$ cat src/rtl/timer_pkg.sv
// rtl/timer_pkg.sv - shared types, limits and saturation helper for the countdown timer
package timer_pkg;

    typedef enum logic [1:0] {
        IDLE  = 2'd0,
        RUN   = 2'd1,
        PAUSE = 2'd2,
        DONE  = 2'd3
    } timer_state_t;

    localparam int MAX_VALUE = 99;
    localparam int CNT_W     = 7;

    // Clamp an 8-bit intermediate to the two-digit display ceiling.
    function automatic logic [CNT_W-1:0] sat_max(input logic [CNT_W:0] v);
        if (v > (CNT_W+1)'(MAX_VALUE)) begin
            return CNT_W'(MAX_VALUE);
        end
        return v[CNT_W-1:0];
    endfunction

endpackage

$ cat src/rtl/tick_prescaler.sv
// rtl/tick_prescaler.sv - divide-by-DIV tick generator, holds its phase while disabled
module tick_prescaler #(
    parameter int DIV = 10
) (
    input  logic i_clk,
    input  logic i_rst,
    input  logic i_en,
    input  logic i_clr,
    output logic o_tick
);

    localparam int W = (DIV > 2) ? $clog2(DIV) : 1;
    localparam logic [W-1:0] LAST = W'(DIV - 1);

    logic [W-1:0] cnt_q;
    logic [W-1:0] cnt_d;

    always_comb begin
        cnt_d = cnt_q;
        if (i_clr) begin
            cnt_d = '0;
        end else if (i_en) begin
            cnt_d = (cnt_q == LAST) ? '0 : cnt_q + 1'b1;
        end
    end

    always_ff @(posedge i_clk) begin
        if (i_rst) begin
            cnt_q <= '0;
        end else begin
            cnt_q <= cnt_d;
        end
    end

    assign o_tick = i_en && (cnt_q == LAST);

endmodule

$ cat src/rtl/countdown_timer.sv
// rtl/countdown_timer.sv - 0..99 seconds countdown with load, start, pause, bonus add and expiry flags
module countdown_timer
    import timer_pkg::*;
#(
    parameter int CLK_FREQ   = 50_000_000,
    parameter int TICK_HZ    = 1,
    parameter int INIT_VALUE = 60
) (
    input  logic             i_clk,
    input  logic             i_rst,
    input  logic             i_load,
    input  logic [CNT_W-1:0] i_load_value,
    input  logic             i_start,
    input  logic             i_pause,
    input  logic             i_add,
    input  logic [CNT_W-1:0] i_add_value,
    output logic [31:0]      o_value,
    output logic             o_running,
    output logic             o_done,
    output logic             o_expired
);

    localparam int DIV = CLK_FREQ / TICK_HZ;

    timer_state_t     state_q, state_d;
    logic [CNT_W-1:0] count_q, count_d;
    logic             running_q;
    logic             done_q, done_d;
    logic             expired_q, expired_d;
    logic             tick;
    logic [CNT_W:0]   sum;
    logic [CNT_W-1:0] next_count;

    // Clearing throughout IDLE covers both load and the IDLE->RUN restart.
    tick_prescaler #(
        .DIV(DIV)
    ) u_prescaler (
        .i_clk (i_clk),
        .i_rst (i_rst),
        .i_en  (state_q == RUN),
        .i_clr (i_load || (state_q == IDLE)),
        .o_tick(tick)
    );

    // count is never 0 in RUN, so subtracting the tick cannot underflow.
    assign sum        = {1'b0, count_q} + (i_add ? {1'b0, i_add_value} : '0) - {{CNT_W{1'b0}}, tick};
    assign next_count = sat_max(sum);

    always_comb begin
        state_d   = state_q;
        count_d   = count_q;
        done_d    = 1'b0;
        expired_d = expired_q;
        if (i_load) begin
            count_d   = sat_max({1'b0, i_load_value});
            state_d   = IDLE;
            expired_d = 1'b0;
        end else begin
            case (state_q)
                IDLE: begin
                    if (i_start && (count_q != '0)) begin
                        state_d = RUN;
                    end
                end
                RUN: begin
                    count_d = next_count;
                    if (next_count == '0) begin
                        state_d   = DONE;
                        done_d    = 1'b1;
                        expired_d = 1'b1;
                    end else if (i_pause) begin
                        state_d = PAUSE;
                    end
                end
                PAUSE: begin
                    count_d = next_count;
                    if (i_start) begin
                        state_d = RUN;
                    end
                end
                default: ;
            endcase
        end
    end

    always_ff @(posedge i_clk) begin
        if (i_rst) begin
            state_q   <= IDLE;
            count_q   <= CNT_W'(INIT_VALUE);
            running_q <= 1'b0;
            done_q    <= 1'b0;
            expired_q <= 1'b0;
        end else begin
            state_q   <= state_d;
            count_q   <= count_d;
            running_q <= (state_d == RUN);
            done_q    <= done_d;
            expired_q <= expired_d;
        end
    end

    assign o_value   = {{(32-CNT_W){1'b0}}, count_q};
    assign o_running = running_q;
    assign o_done    = done_q;
    assign o_expired = expired_q;

endmodule

$ cat config.mk
export PLATFORM = asap7
export DESIGN_NAME = countdown_timer
export DESIGN_NICKNAME = d
export VERILOG_FILES = /design/src/rtl/timer_pkg.sv /design/src/rtl/tick_prescaler.sv /design/src/rtl/countdown_timer.sv
export SDC_FILE = /design/constraint.sdc
export NUM_CORES = 1
export LEC_CHECK = 0
export ABC_AREA = 1
export BUFFER_PORTS_ARGS = -buffer_cell BUFx2_ASAP7_75t_R
export CORE_MARGIN = 1
export CORE_UTILIZATION = 59
export CORNER = TC
export DETAILED_ROUTE_END_ITERATION = 16
export GPL_ROUTABILITY_DRIVEN = 0
export PLACE_DENSITY = 0.81
export SKIP_LAST_GASP = 1
export SLEW_MARGIN = 20
export SYNTH_ARGS = -nofsm -noshare
export SYNTH_HDL_FRONTEND = slang
export SYNTH_SLANG_ARGS = --single-unit
$ cat constraint.sdc
# times in ps, capacitances in fF
create_clock -name i_clk -period 530 [get_ports i_clk]
set_clock_uncertainty 20 [all_clocks]
set_input_delay 26.5 -clock i_clk [delete_from_list [all_inputs] [get_ports i_clk]]
set_output_delay 26.5 -clock i_clk [all_outputs]
set_load 1 [all_outputs]
* Word level (Yosys, flattened, before mapping) *
Index checks and enable logic that the tools add are counted.

operators by class
  add/sub/neg operators = 3
  multiply operators = 0
  divide/modulo/power cells = 0
  $lt $le $gt $ge = 2
  equality and inequality tests = 4
  shifts and indexed selects = 0
  muxes and demuxes = 18
  bitwise logic cells = 1
  reduce and logical (&&, ||, !) cells = 12

operators with widths
  operator                                                                          number
  7-bit 2-to-1 mux                                                                  7
  26-bit by 1-bit adder with 26-bit output (second input constant)                  1
  26-bit equality test (second input constant)                                      1
  26-bit 2-to-1 mux                                                                 1
  2-bit 2-to-1 mux                                                                  5
  7-bit by 7-bit adder with 8-bit output                                            1
  8-bit by 7-bit greater-than comparator with 1-bit output (second input constant)  1
  8-bit by 1-bit subtractor with 8-bit output                                       1
  7-bit greater-than comparator (second input constant)                             1
  7-bit logical NOT                                                                 1
  7-bit nonzero test                                                                1
  2-bit one-hot mux with 3 select lines                                             1
  2-bit OR reduction                                                                3
  2-bit by 1-bit equality test with 1-bit output (second input constant)            2
  1-bit 2-to-1 mux                                                                  4
  3-bit OR reduction                                                                1
  2-bit equality test (second input constant)                                       1
  1-bit logical AND                                                                 2
  2-bit logical NOT                                                                 1
  2-bit AND reduction                                                               1
  2-bit nonzero test                                                                1
  1-bit logical OR                                                                  1
  1-bit NOT                                                                         1

storage, ports and cells
  flip-flop bits (word level) = 38
  bits in latches = 0
  bits in writable memories = 0
  memory bits (read-only) = 0
  input port bits = 20
  output and inout bits = 35
  logic and storage cells = 46
  memories kept = 0

* Logic depth before layout (Yosys ltp) *
Gate-level depths: netlist of the first run.

  word-level depth = 11
  mapped depth = 20
  depth with buffers taken out = 19

* Cells and area by module *
A second synthesis of the first run with hierarchy kept.

second synthesis, totals
  cell total of the unflattened synthesis = 456
  area total of the unflattened synthesis = 51.190 um^2

modules (own cells, without submodules)
  module           times used  cells an instance  area an instance (um^2)  seq. area each (um^2)
  tick_prescaler   1           226                27.235                   7.582
  countdown_timer  1           230                23.955                   3.499

* Worst setup path before layout of the first run *
No wires, ideal clock.

  kind = reg2reg
  start = reg u_prescaler.cnt_q[7]
  end = reg state_q[1]
  setup time = 15.2 ps
  data arrival time = 449.1 ps
  required time = 494.8 ps
  slack = 45.8 ps
  stages on the path, launching flop included = 20
  path buffers = 0
  period minus slack after synthesis = 484.2 ps
  cell sequence = DFFHQNx1 > INVx3 > NOR2x1 > NAND2x2 > NOR2x2 > NAND2x2 > NOR3x2 > OAI21x1 > FAx1 > INVx1 > NOR3x1 > OAI21x1 > XOR2x2 > AND2x2 > INVx1 > OAI21x1 > OAI21x1 > NOR2x1 > OAI21x1 > AND2x4

on the way
  word-level cells in the longest chain between the ends = 10

ends and longest elaborated chain
  what                                                      line                   text
  start: declaration                                        tick_prescaler.sv:15   logic [W-1:0] cnt_q;
  start signal: assignment                                  tick_prescaler.sv:31   cnt_q <= cnt_d;
  26-bit equality test (*)                                  tick_prescaler.sv:35   assign o_tick = i_en && (cnt_q == LAST);
  1-bit logical AND (*)                                     tick_prescaler.sv:35
  8-bit by 1-bit subtractor with 8-bit output (*)           countdown_timer.sv:46  assign sum = {1'b0, count_q} + (i_add ? {1'b0, i_add_value} : '0) - {{CNT_W{1'b0}}, tick};
  8-bit by 7-bit greater-than comparator with 1-bit output  timer_pkg.sv:16        if (v > (CNT_W+1)'(MAX_VALUE)) begin
  1-bit 2-to-1 mux                                          timer_pkg.sv:16
  7-bit 2-to-1 mux (*)                                      timer_pkg.sv:19        return v[CNT_W-1:0];
  7-bit logical NOT (*)                                     countdown_timer.sv:67  if (next_count == '0) begin
  2-bit 2-to-1 mux (*)                                      countdown_timer.sv:67
  2-bit one-hot mux with 3 select lines (*)                 countdown_timer.sv:59  case (state_q)
  2-bit 2-to-1 mux (*)                                      countdown_timer.sv:54  if (i_load) begin
  end signal: assignment                                    countdown_timer.sv:94  state_q <= state_d;
  end: declaration                                          countdown_timer.sv:25  timer_state_t state_q, state_d;

Mark *: on every way between the ends. The rest lies on a longest branch, timed or not.
A chain may end at the register's enable or synchronous reset.

* Worst setup path after layout of the first run *
  start = reg u_prescaler.cnt_q[7]
  end = reg count_q[3]

on the way
  word-level cells in the longest chain between the ends = 8

ends and longest elaborated chain
  what                                                      line                   text
  26-bit equality test (*)                                  tick_prescaler.sv:35
  1-bit logical AND (*)                                     tick_prescaler.sv:35
  8-bit by 1-bit subtractor with 8-bit output (*)           countdown_timer.sv:46
  8-bit by 7-bit greater-than comparator with 1-bit output  timer_pkg.sv:16
  1-bit 2-to-1 mux                                          timer_pkg.sv:16
  7-bit 2-to-1 mux (*)                                      timer_pkg.sv:19
  7-bit 2-to-1 mux (*)                                      countdown_timer.sv:59
  7-bit 2-to-1 mux (*)                                      countdown_timer.sv:54
  end signal: assignment                                    countdown_timer.sv:89  count_q <= CNT_W'(INIT_VALUE);
  end signal: assignment                                    countdown_timer.sv:95  count_q <= count_d;
  end: declaration                                          countdown_timer.sv:26  logic [CNT_W-1:0] count_q, count_d;

Mark *: on every way between the ends. The rest lies on a longest branch, timed or not. The select of a mux whose other input is x is not followed.

==> results of run 1 <==
==> kinds of logic (layout without fill, tap and decap cells) <==
group | Yosys count | after routing | synth area share [%]
and+or+nand+nor | 186 | 186 | 39.90
xor gates and xnor gates | 11 | 11 | 3.728
AOI/OAI and AO/OA | 88 | 88 | 19.90
DFF | 38 | 38 | 22.85
buffers and inverters | 108 | 146 | 13.11
other | 1 | 25 | 0.09020
adders and majority gates | 1 | 1 | 0.4209
==> sequential cells by signal (all words and copies together), names as in the netlist <==
name	cells
o_running	1
o_done	1
count_q	7
state_q	2
o_expired	1
u_prescaler.cnt_q	26
==> power groups by stage <==
stage               Sequential (mW)  Combinational [mW]  Clock, mW
finish                       0.0905               0.109     0.0428
global route                 0.0907               0.114     0.0458
CTS                          0.0905               0.108     0.0431
detailed placement           0.0943               0.104          0
global placement             0.0943               0.103          0
floorplan                    0.0938              0.0947          0
==> layout make-up <==
cell class	instances	share of cell area, %
Tie cell	25	2.017
Clock inverter	1	0.1344
Inverter	74	6.615
Tap cell	66	3.549
Sequential cell	38	20.49
Multi-Input combinational cell	286	57.19
Timing Repair Buffer	64	9.062
Clock buffer	7	0.9411
==> layout by cell type (no fill, tap or decap), types with 4 or more instances in the layout <==
cell type,Yosys,final
AOI21x1,24,24
INVx3,5,6
NAND2x2,11,11
NAND2x1,44,44
XOR2x2,8,8
INVx2,11,11
BUFx3,0,17
NOR2x2,10,10
AND3x1,25,25
AND2x2,13,13
NOR2x1,32,32
OA211x2,4,4
OAI21x1,19,19
OA21x2,12,12
AND4x1,7,7
AND5x1,6,6
INVx1,57,57
NAND3x1,9,9
BUFx2,30,54
OR3x1,16,16
AO21x1,22,22
TIELOx1,1,25
DFFHQNx1,38,36
==> repair_timing <==
action / in CTS / in global routing
setup buffers: 0 / 9
endpoints found under the hold margin: 11 / 0
hold buffers: 18 / 0
gates resized for setup: 0 / 2
endpoints found under the setup margin: 0 / 7
==> layer usage <==
layer | vias up | GRT usage (%) | share of wire [%]
M7 | - | 0 | 0
M6 | 0 | 0 | 0
M5 | 0 | 2.253 | 3.0
M4 | 31 | 3.154 | 9.6
M3 | 190 | 19.19 | 50
M2 | 1871 | 19.87 | 37
M1 | 1472 | - | -
==> worst min path at each step <==
stage	endpoint	slack (ps)
floorplan	count_q[4]$_SDFFE_PP1P_	14
global placement	o_expired$_SDFFE_PP0P_	35
detailed placement	o_expired$_SDFFE_PP0P_	33
CTS	o_running$_SDFF_PP0_	1
global route	count_q[5]$_SDFFE_PP1P_	0.2
finish	o_running$_SDFF_PP0_	3
==> critical path, cell delays in order (launching register included) <==
cell      delay, ps
DFFHQNx2         81
INVx3            17
NOR2x1           19
NAND2x2          17
NOR2x2           15
NAND2x2          18
NOR3x2           21
OAI21x1          27
FAx1             24
INVx1            22
NOR3x1           19
OAI21x1          19
OAI21x1          13
XOR2x2           32
INVx1            21
AOI21x1          15
AOI21x1          29
AOI22x1          14
BUFx2            24
OAI21x1          11
BUFx2            22
==> through the flow <==
| step | instances | worst slack, ps | cell area (µm²) | power [mW] | util [%] |
|---|---|---|---|---|---|
| finish | 561 | 15.49 | 54.22 | 0.2423 | 67.48 |
| global route | 561 | 0.3980 | 54.22 | 0.2502 | 67.48 |
| CTS | 552 | 6.166 | 53.41 | 0.2418 | 66.47 |
| detailed placement | 526 | 18.01 | 51.51 | 0.1984 | 64.11 |
| global placement | 526 | 30.36 | 51.51 | 0.1969 | 64.11 |
| floorplan | 457 | 45.76 | 49.54 | 0.1885 | - |
==> impl_metrics.py, run 1 <==
metrics = {
    "final_layout": {
        "layout-drive-gt1-share_pct": 31.92,
        "antennaDiodeCount": 0,
        "layout.area.seq_um2": 11.11,
        "area_growth_pct": 11.82,
        "fin_nets": 515,
        "multi_input_area_um2": 31.01,
        "nFillCells": 445,
    },
    "synth": {
        "synth.top_cell.area_share_pct": 22.85,
        "synth_commonest_cells": "INVx1, NAND2x1, DFFHQNx1, NOR2x1, BUFx2",
        "ys.flop_type": "DFFHQNx1",
        "syn_area_um2": 48.49,
        "synthDistinctLibCells": 41,
        "yosysTopAreaCell": "DFFHQNx1",
        "async_flop_share_pct": 0,
        "yosysMostFrequentCell": "INVx1",
        "syn_area_per_cell_um2": 0.1120,
        "syn_inst": 433,
        "synth_seq_area_share_pct": 22.85,
        "yosys_warnings": 1,
        "ys_top_cells_by_area": "DFFHQNx1, NAND2x1, AOI21x1",
        "ys_ff_latch": 38,
    },
    "hold_path": {
        "min_from": "i_start",
        "hp-class": "in -> reg",
        "hold_depth": 6,
    },
    "cts": {
        "clockBufferDepth": 2,
        "cts_root_buffer": "BUFx2",
        "cts_buffers": 5,
        "cts.sinks": 38,
        "clk_latency_ps": 55,
        "h-tree-depth": 2,
        "clkTransAtPathRegs_ps": 37,
        "cts_tree": "done",
    },
    "floorplan": {
        "die_h_um": 11.07,
        "die_area_um2": 122.4,
        "placementRows": 33,
        "pin_count": 55,
        "die_w_um": 11.07,
        "initial_core_util_pct": 60.35,
        "coreArea_um2": 80.35,
    },
    "worst_setup_path": {
        "endpoint": "count_q[3]$_SDFFE_PP1P_",
        "cp_max_fo": 6,
        "cp-start-kind": "flip-flop",
        "r2r-end": "count_q[3]$_SDFFE_PP1P_",
        "required_ps": 553,
        "crit_arrival_ps": 538,
        "reg2reg_depth": 20,
        "reg2reg_slack_ps": 15,
        "end_kind": "flip-flop",
        "crit_start": "u_prescaler.cnt_q[7]$_SDFFE_PP0P_",
        "timing.rr.start": "u_prescaler.cnt_q[7]$_SDFFE_PP0P_",
        "crit_type": "reg -> reg",
    },
    "power_and_ir_drop": {
        "power_density_mw_per_mm2": 4469,
        "switching_share_pct": 39.72,
        "net-switching-power_mw": 0.09626,
        "p_int_mw": 0.1460,
        "combPwrFrac_pct": 45.0,
        "clock_power_share_pct": 17.6,
        "cellLeakagePower_nw": 44.67,
        "vdd_drop_max_uv": 1331,
        "pwr-share-seq_pct": 37.4,
    },
    "status": {
        "status": "complete, no violations",
    },
    "drt": {
        "drt_wl_total_um": 899,
        "drtIter0Drc": 64,
        "wl_m4_um": 86,
        "via_count": 3564,
        "wl_m2_um": 335,
        "postRouteAntennaNets": 0,
        "drcViolationCount": 0,
        "dr.pass1.iters": 3,
        "viasPerCell": 6.353,
        "wl_per_cell_um": 1.602,
        "m3WireLength_um": 451,
    },
    "job": {
        "cap_violations": 0,
    },
    "timing": {
        "rsz0062_at_grt": "no",
        "clock.fmax_mhz": 1944,
        "period_needed_ps": 514.5,
        "hold_viol_final": 0,
        "final-setup-viol-count": 0,
        "relSlewSlack_pct": 67.67,
        "period_share_pct": 97.08,
        "worst_hold_slack_ps": 3.459,
        "setup_tns_ps": 0,
        "final_max_slew_viol_count": 0,
        "tightestPinTransition_ps": 103.4,
    },
    "grt": {
        "grt_pass1_vias": 3450,
        "grt_pass1_wl_um": 1499,
        "grt_overflow": 0,
        "grt_use_total_pct": 9.170,
        "grt_start_max_net_pins": 13,
    },
    "place": {
        "numPortBuffers": 29,
        "hpwlAfterDp_um": 731.7,
    },
}
Power figures use the tool's default switching activity.
==> inputs of run 2 (changes only) <==
--- a/config.mk
+++ b/config.mk
@@ -12,6 +12,7 @@
 export CORNER = TC
 export DETAILED_ROUTE_END_ITERATION = 16
 export GPL_ROUTABILITY_DRIVEN = 0
+export HOLD_SLACK_MARGIN = 8.0
 export PLACE_DENSITY = 0.81
 export SKIP_LAST_GASP = 1
 export SLEW_MARGIN = 20
==> run 2 against run 1 <==
  * Via count rose by 2.7%
  * Clock-buffer cell count unchanged
  * Critical path depth is the same
  * Core utilization up 0.82 points
  * Largest cell class unchanged
  * Largest power group unchanged
==> impl_metrics.py, run 2 (synthesis results as in run 1) <==
metrics = {
    "timing": {
        "tightestPinTransition_ps": 104.3,
        "final-setup-viol-count": 0,
        "rsz0062_at_grt": "no",
        "setup_tns_ps": 0,
        "period_share_pct": 97.23,
        "clock.fmax_mhz": 1941,
        "setup_slack_ps": 14.70,
        "period_needed_ps": 515.3,
        "relSlewSlack_pct": 67.39,
        "hold_viol_final": 0,
        "final_max_slew_viol_count": 0,
    },
    "drt": {
        "drcViolationCount": 0,
        "drt_wl_total_um": 923,
        "wl_m2_um": 336,
        "via_count": 3659,
        "dr.pass1.iters": 4,
        "wl_m4_um": 91,
        "wl_per_cell_um": 1.619,
        "viasPerCell": 6.419,
        "m3WireLength_um": 464,
        "postRouteAntennaNets": 0,
        "drtIter0Drc": 82,
    },
    "power_and_ir_drop": {
        "clock_power_share_pct": 17.6,
        "pwr-share-seq_pct": 37.0,
        "cellLeakagePower_nw": 45.36,
        "switching_share_pct": 39.76,
        "p_int_mw": 0.1473,
        "combPwrFrac_pct": 45.4,
        "vdd_drop_max_uv": 1382,
        "power_density_mw_per_mm2": 4456,
        "net-switching-power_mw": 0.09722,
    },
    "final_layout": {
        "layout-drive-gt1-share_pct": 33.13,
        "antennaDiodeCount": 0,
        "top_register": "u_prescaler.cnt_q",
        "layout.cells.most_common": "BUFx2",
        "top_regs": "u_prescaler.cnt_q (26), count_q (7), state_q (2)",
        "area_growth_pct": 13.17,
        "mostFrequentLayoutCells": "BUFx2, INVx1, NAND2x1",
        "fin_nets": 524,
        "largest_register_ffs": 26,
    },
    "grt": {
        "use_m3_pct": 19.77,
        "globalRoutem4Util_pct": 3.219,
        "grt_pass1_vias": 3514,
        "grt_start_max_net_pins": 13,
        "use_m2_pct": 19.99,
        "gr-max-usage-layer": "M2",
        "grt_use_total_pct": 9.360,
        "grt_overflow": 0,
        "grt_pass1_wl_um": 1525,
    },
    "cts": {
        "clk_latency_ps": 55,
        "cts.sinks": 38,
        "h-tree-depth": 2,
        "clkTransAtPathRegs_ps": 39,
        "cts_root_buffer": "BUFx2",
        "clockBufferDepth": 2,
        "cts_tree": "done",
        "cts_buffers": 5,
    },
    "worst_setup_path": {
        "end_kind": "flip-flop",
        "required_ps": 554,
        "crit_arrival_ps": 539,
        "crit_type": "reg -> reg",
        "cp-start-kind": "flip-flop",
        "cp_max_fo": 6,
    },
    "floorplan": {
        "pin_count": 55,
        "coreArea_um2": 80.35,
        "die_w_um": 11.07,
        "initial_core_util_pct": 60.35,
        "placementRows": 33,
        "die_h_um": 11.07,
        "die_area_um2": 122.4,
    },
    "place": {
        "place_ws_ps": 18.01,
        "hpwlAfterDp_um": 731.7,
        "numPortBuffers": 29,
    },
    "status": {
        "status": "complete, no violations",
    },
    "hold_path": {
        "hp-class": "in -> reg",
    },
    "job": {
        "cap_violations": 0,
    },
}
==> run 2: cell types whose count changed in the layout (fill, tap and decap cells not counted) <==
cell   delta
BUFx2     +9
==> run 2: what timing repair did <==
action                                  4_1_cts  5_1_grt
gates resized for setup                       0        2
setup buffers                                 0        9
endpoints found under the setup margin        0        7
hold endpoints to repair                     12        0
hold buffers                                 27        0
==> run 2: per-stage QoR <==
stage	total power, mW	instances	hold WS (ps)	utilization (%)	instance area, µm²
5_1_grt	0.2522	570	8.388	68.30	54.88
3_3_place_gp	0.1969	526	34.66	64.11	51.51
2_1_floorplan	0.1885	457	14.26	-	49.54
4_1_cts	0.2435	561	8.591	67.28	54.06
6_report	0.2445	570	8.739	68.30	54.88
3_5_place_dp	0.1984	526	33.02	64.11	51.51
==> run 2: worst max-delay path, cell delays in order, from the launching register on <==
cell and delay [ps]:
DFFHQNx2 81, INVx3 17, NOR2x1 19, NAND2x2 17, NOR2x2 15, NAND2x2 18, NOR3x2 21, OAI21x1 27
FAx1 24, INVx1 22, NOR3x1 19, OAI21x1 19, OAI21x1 13, XOR2x2 32, INVx1 21, AOI21x1 15
AOI21x1 29, AOI22x1 14, BUFx2 24, OAI21x1 11, BUFx2 22
==> run 2: cell type report <==
class,instances,area (µm²)
repair buffers,73,5.570
well taps,66,1.925
tie cells,25,1.094
flip-flops and latches,38,11.11
clock buffers,7,0.5103
multi-input cells,286,31.01
inverters,74,3.587
clock inverters,1,0.07290
fillers,431,25.47
==> run 2: final timing paths <==
path,start,end,slack (ps),depth (start not counted)
worst min register to register,o_expired$_SDFFE_PP0P_,o_expired$_SDFFE_PP0P_,33,1
worst max register to register,u_prescaler.cnt_q[7]$_SDFFE_PP0P_,count_q[3]$_SDFFE_PP1P_,15,20
worst max-delay path,u_prescaler.cnt_q[7]$_SDFFE_PP0P_,count_q[3]$_SDFFE_PP1P_,15,20
worst min-delay path,i_start,state_q[0]$_SDFF_PP0_,9,5
==> run 2: routing by layer <==
metal | part of all wire, % | vias up
M4 | 9.9 | 37
M1 | - | 1490
M6 | 0 | 0
M2 | 36 | 1931
M7 | 0 | -
M3 | 50 | 201
M5 | 3.3 | 0
==> run 2: power by group through the flow <==
| stage | Combinational [mW] | Clock (mW) | Sequential (mW) |
|---|---|---|---|
| after CTS | 0.110 | 0.0431 | 0.0905 |
| final | 0.111 | 0.0430 | 0.0905 |
| after detailed placement | 0.104 | 0 | 0.0943 |
| after global placement | 0.103 | 0 | 0.0943 |
| after floorplan | 0.0947 | 0 | 0.0938 |
| after global routing | 0.116 | 0.0458 | 0.0907 |
==> inputs of run 3 (changes only) <==
--- a/config.mk
+++ b/config.mk
@@ -6,14 +6,15 @@
 export NUM_CORES = 1
 export LEC_CHECK = 0
 export ABC_AREA = 1
+export ABC_CLOCK_PERIOD_IN_PS = 530
 export BUFFER_PORTS_ARGS = -buffer_cell BUFx2_ASAP7_75t_R
 export CORE_MARGIN = 1
-export CORE_UTILIZATION = 59
+export CORE_UTILIZATION = 40
 export CORNER = TC
 export DETAILED_ROUTE_END_ITERATION = 16
 export GPL_ROUTABILITY_DRIVEN = 0
 export HOLD_SLACK_MARGIN = 8.0
-export PLACE_DENSITY = 0.81
+export PLACE_DENSITY = 0.59
 export SKIP_LAST_GASP = 1
 export SLEW_MARGIN = 20
 export SYNTH_ARGS = -nofsm -noshare
==> run 3 against run 2 <==
  * Sequential cell count stayed put
  * Power up 15%
  * Clock-buffer cell count is 1 higher
  * Combinational power hardly changed
  * Global-route usage is 2.3 points lower
  * Critical path depth decreased by 1
  * Setup slack improved by 8.7 ps
  * Critical endpoint is now count_q[2]$_SDFFE_PP1P_
  * Largest power group unchanged
==> impl_metrics.py, run 3 (synthesis results as in run 1) <==
metrics = {
    "status": {
        "status": "complete, no violations",
    },
    "worst_setup_path": {
        "crit_type": "reg -> reg",
        "end_kind": "flip-flop",
        "timing.rr.start": "state_q[1]$_SDFF_PP0_",
        "cp_max_fo": 5,
        "cpPeakStageDelay_ps": 79,
        "cp_cell_sequence": "INVx2 -> NOR2x2 -> NAND2x1 -> NOR3x1 -> AOI21x1 -> OAI21x1 -> FAx1 -> INVx1 -> NOR3x1 -> OAI21x1 -> XOR2x2 -> AND2x2 -> INVx1 -> OAI21x1 -> OAI21x1 -> NOR2x1 -> AOI21x1 -> OAI21x1 -> BUFx2",
        "worst_path_max_delay_cell": "DFFHQNx2",
        "crit_start": "state_q[1]$_SDFF_PP0_",
        "cp-start-kind": "flip-flop",
        "path_buf_inv": 4,
        "path_common_cell": "OAI21x1",
        "cp_top_family": "simple AND/OR/NAND/NOR gates",
        "required_ps": 561,
        "crit_arrival_ps": 537,
    },
    "power_and_ir_drop": {
        "cellLeakagePower_nw": 47.84,
        "power_density_mw_per_mm2": 4945,
        "net-switching-power_mw": 0.09922,
        "pwr-share-seq_pct": 32.4,
        "vdd_drop_max_uv": 2586,
        "p_int_mw": 0.1808,
        "switching_share_pct": 35.43,
        "combPwrFrac_pct": 39.6,
        "clock_power_share_pct": 28.0,
    },
    "cts": {
        "cts.sinks": 38,
        "cts_buffers": 5,
        "h-tree-depth": 2,
        "cts_tree": "done",
        "clk_latency_ps": 58,
        "cts_root_buffer": "BUFx4",
        "clockBufferDepth": 2,
        "clkTransAtPathRegs_ps": 25,
    },
    "final_layout": {
        "antennaDiodeCount": 0,
        "multi_input_area_um2": 31.01,
        "layout.cells.most_common": "BUFx2",
        "top_register": "u_prescaler.cnt_q",
        "nFillCells": 647,
        "layout.area.seq_um2": 11.12,
        "area_growth_pct": 16.81,
        "mostFrequentLayoutCells": "BUFx2, INVx1, NAND2x1",
        "layout-drive-gt1-share_pct": 34.38,
        "fin_nets": 532,
        "top_regs": "u_prescaler.cnt_q (26), count_q (7), state_q (2)",
        "largest_register_ffs": 26,
    },
    "floorplan": {
        "die_h_um": 13.01,
        "die_area_um2": 169.3,
        "die_w_um": 13.01,
        "placementRows": 40,
        "pin_count": 55,
        "coreArea_um2": 118.4,
        "initial_core_util_pct": 40.96,
    },
    "drt": {
        "m3WireLength_um": 450,
        "wl_per_cell_um": 1.583,
        "via_count": 3649,
        "wl_m4_um": 64,
        "postRouteAntennaNets": 0,
        "drt_wl_total_um": 937,
        "drcViolationCount": 0,
        "drtIter0Drc": 51,
        "viasPerCell": 6.164,
        "dr.pass1.iters": 2,
        "wl_m2_um": 387,
    },
    "timing": {
        "relSlewSlack_pct": 66.55,
        "tightestPinTransition_ps": 107.1,
        "setup_slack_ps": 23.41,
        "clock.fmax_mhz": 1974,
        "period_share_pct": 95.58,
        "period_needed_ps": 506.6,
        "final-setup-viol-count": 0,
        "setup_tns_ps": 0,
        "hold_viol_final": 0,
        "final_max_slew_viol_count": 0,
    },
    "place": {
        "hpwlAfterDp_um": 728.8,
        "numPortBuffers": 29,
        "place_ws_ps": 17.29,
    },
    "hold_path": {
        "min_from": "i_load_value[5]",
        "hp-class": "in -> reg",
    },
    "grt": {
        "grt_pass1_vias": 3496,
        "grt_start_max_net_pins": 13,
        "grt_overflow": 0,
        "grt_pass1_wl_um": 1544,
        "grt_use_total_pct": 7.069,
    },
    "job": {
        "cap_violations": 0,
    },
}
==> run 3: path summary, 6_finish.rpt <==
path                             end  slack (ps)  cells past startpoint
max reg2reg  count_q[2]$_SDFFE_PP1P_          23                     19
max          count_q[2]$_SDFFE_PP1P_          23                     19
min reg2reg   o_expired$_SDFFE_PP0P_          33                      1
min          count_q[5]$_SDFFE_PP1P_          20                      5
==> run 3: cell type report <==
type,count,area share (%)
multi-input combinational,286,54.75
sequential,38,19.64
tap,80,4.118
tie,25,1.931
timing repair buffer,81,10.99
inverter,74,6.332
clock buffer,8,2.239
==> run 3: tightest hold or removal path, delay by kind of cell <==
family | cells | cell delay (ps)
buffers and inverters | 2 | 33
AOI/OAI and AO/OA | 2 | 37
and+or+nand+nor | 1 | 18
==> run 3: metal layers <==
layer / up-vias / global-route usage (%) / share of wire [%]
M7: - / 0 / 0
M3: 152 / 13.81 / 48
M5: 0 / 2.496 / 3.6
M4: 38 / 2.513 / 6.8
M6: 0 / 0 / 0
M1: 1506 / - / -
M2: 1953 / 15.78 / 41
==> run 3: power by group through the flow <==
stage	Combinational [mW]	Sequential [mW]	Clock (mW)
2_1_floorplan	0.0947	0.0938	0
3_3_place_gp	0.104	0.0944	0
3_5_place_dp	0.104	0.0944	0
4_1_cts	0.110	0.0907	0.0794
5_1_grt	0.117	0.0909	0.0827
6_report	0.111	0.0907	0.0784
==> run 3: what timing repair did <==
item | 4_1_cts | 5_1_grt
resized for setup | 0 | 3
setup buffers | 0 | 16
hold endpoints to repair | 12 | 1
hold buffers | 29 | 1
endpoints found under the setup margin | 0 | 7
==> run 3: per-stage QoR <==
| stage | cell area, µm² | hold slack, ps | util (%) | std cells | total power [mW] |
|---|---|---|---|---|---|
| 6_report | 56.64 | 20.11 | 47.84 | 592 | 0.2801 |
| 5_1_grt | 56.64 | 17.98 | 47.84 | 592 | 0.2902 |
| 4_1_cts | 55.13 | 8.562 | 46.56 | 575 | 0.2805 |
| 3_5_place_dp | 51.74 | 32.64 | 43.71 | 538 | 0.1985 |
| 3_3_place_gp | 51.74 | 33.64 | 43.71 | 538 | 0.1981 |
| 2_1_floorplan | 49.54 | 14.26 | - | 457 | 0.1885 |
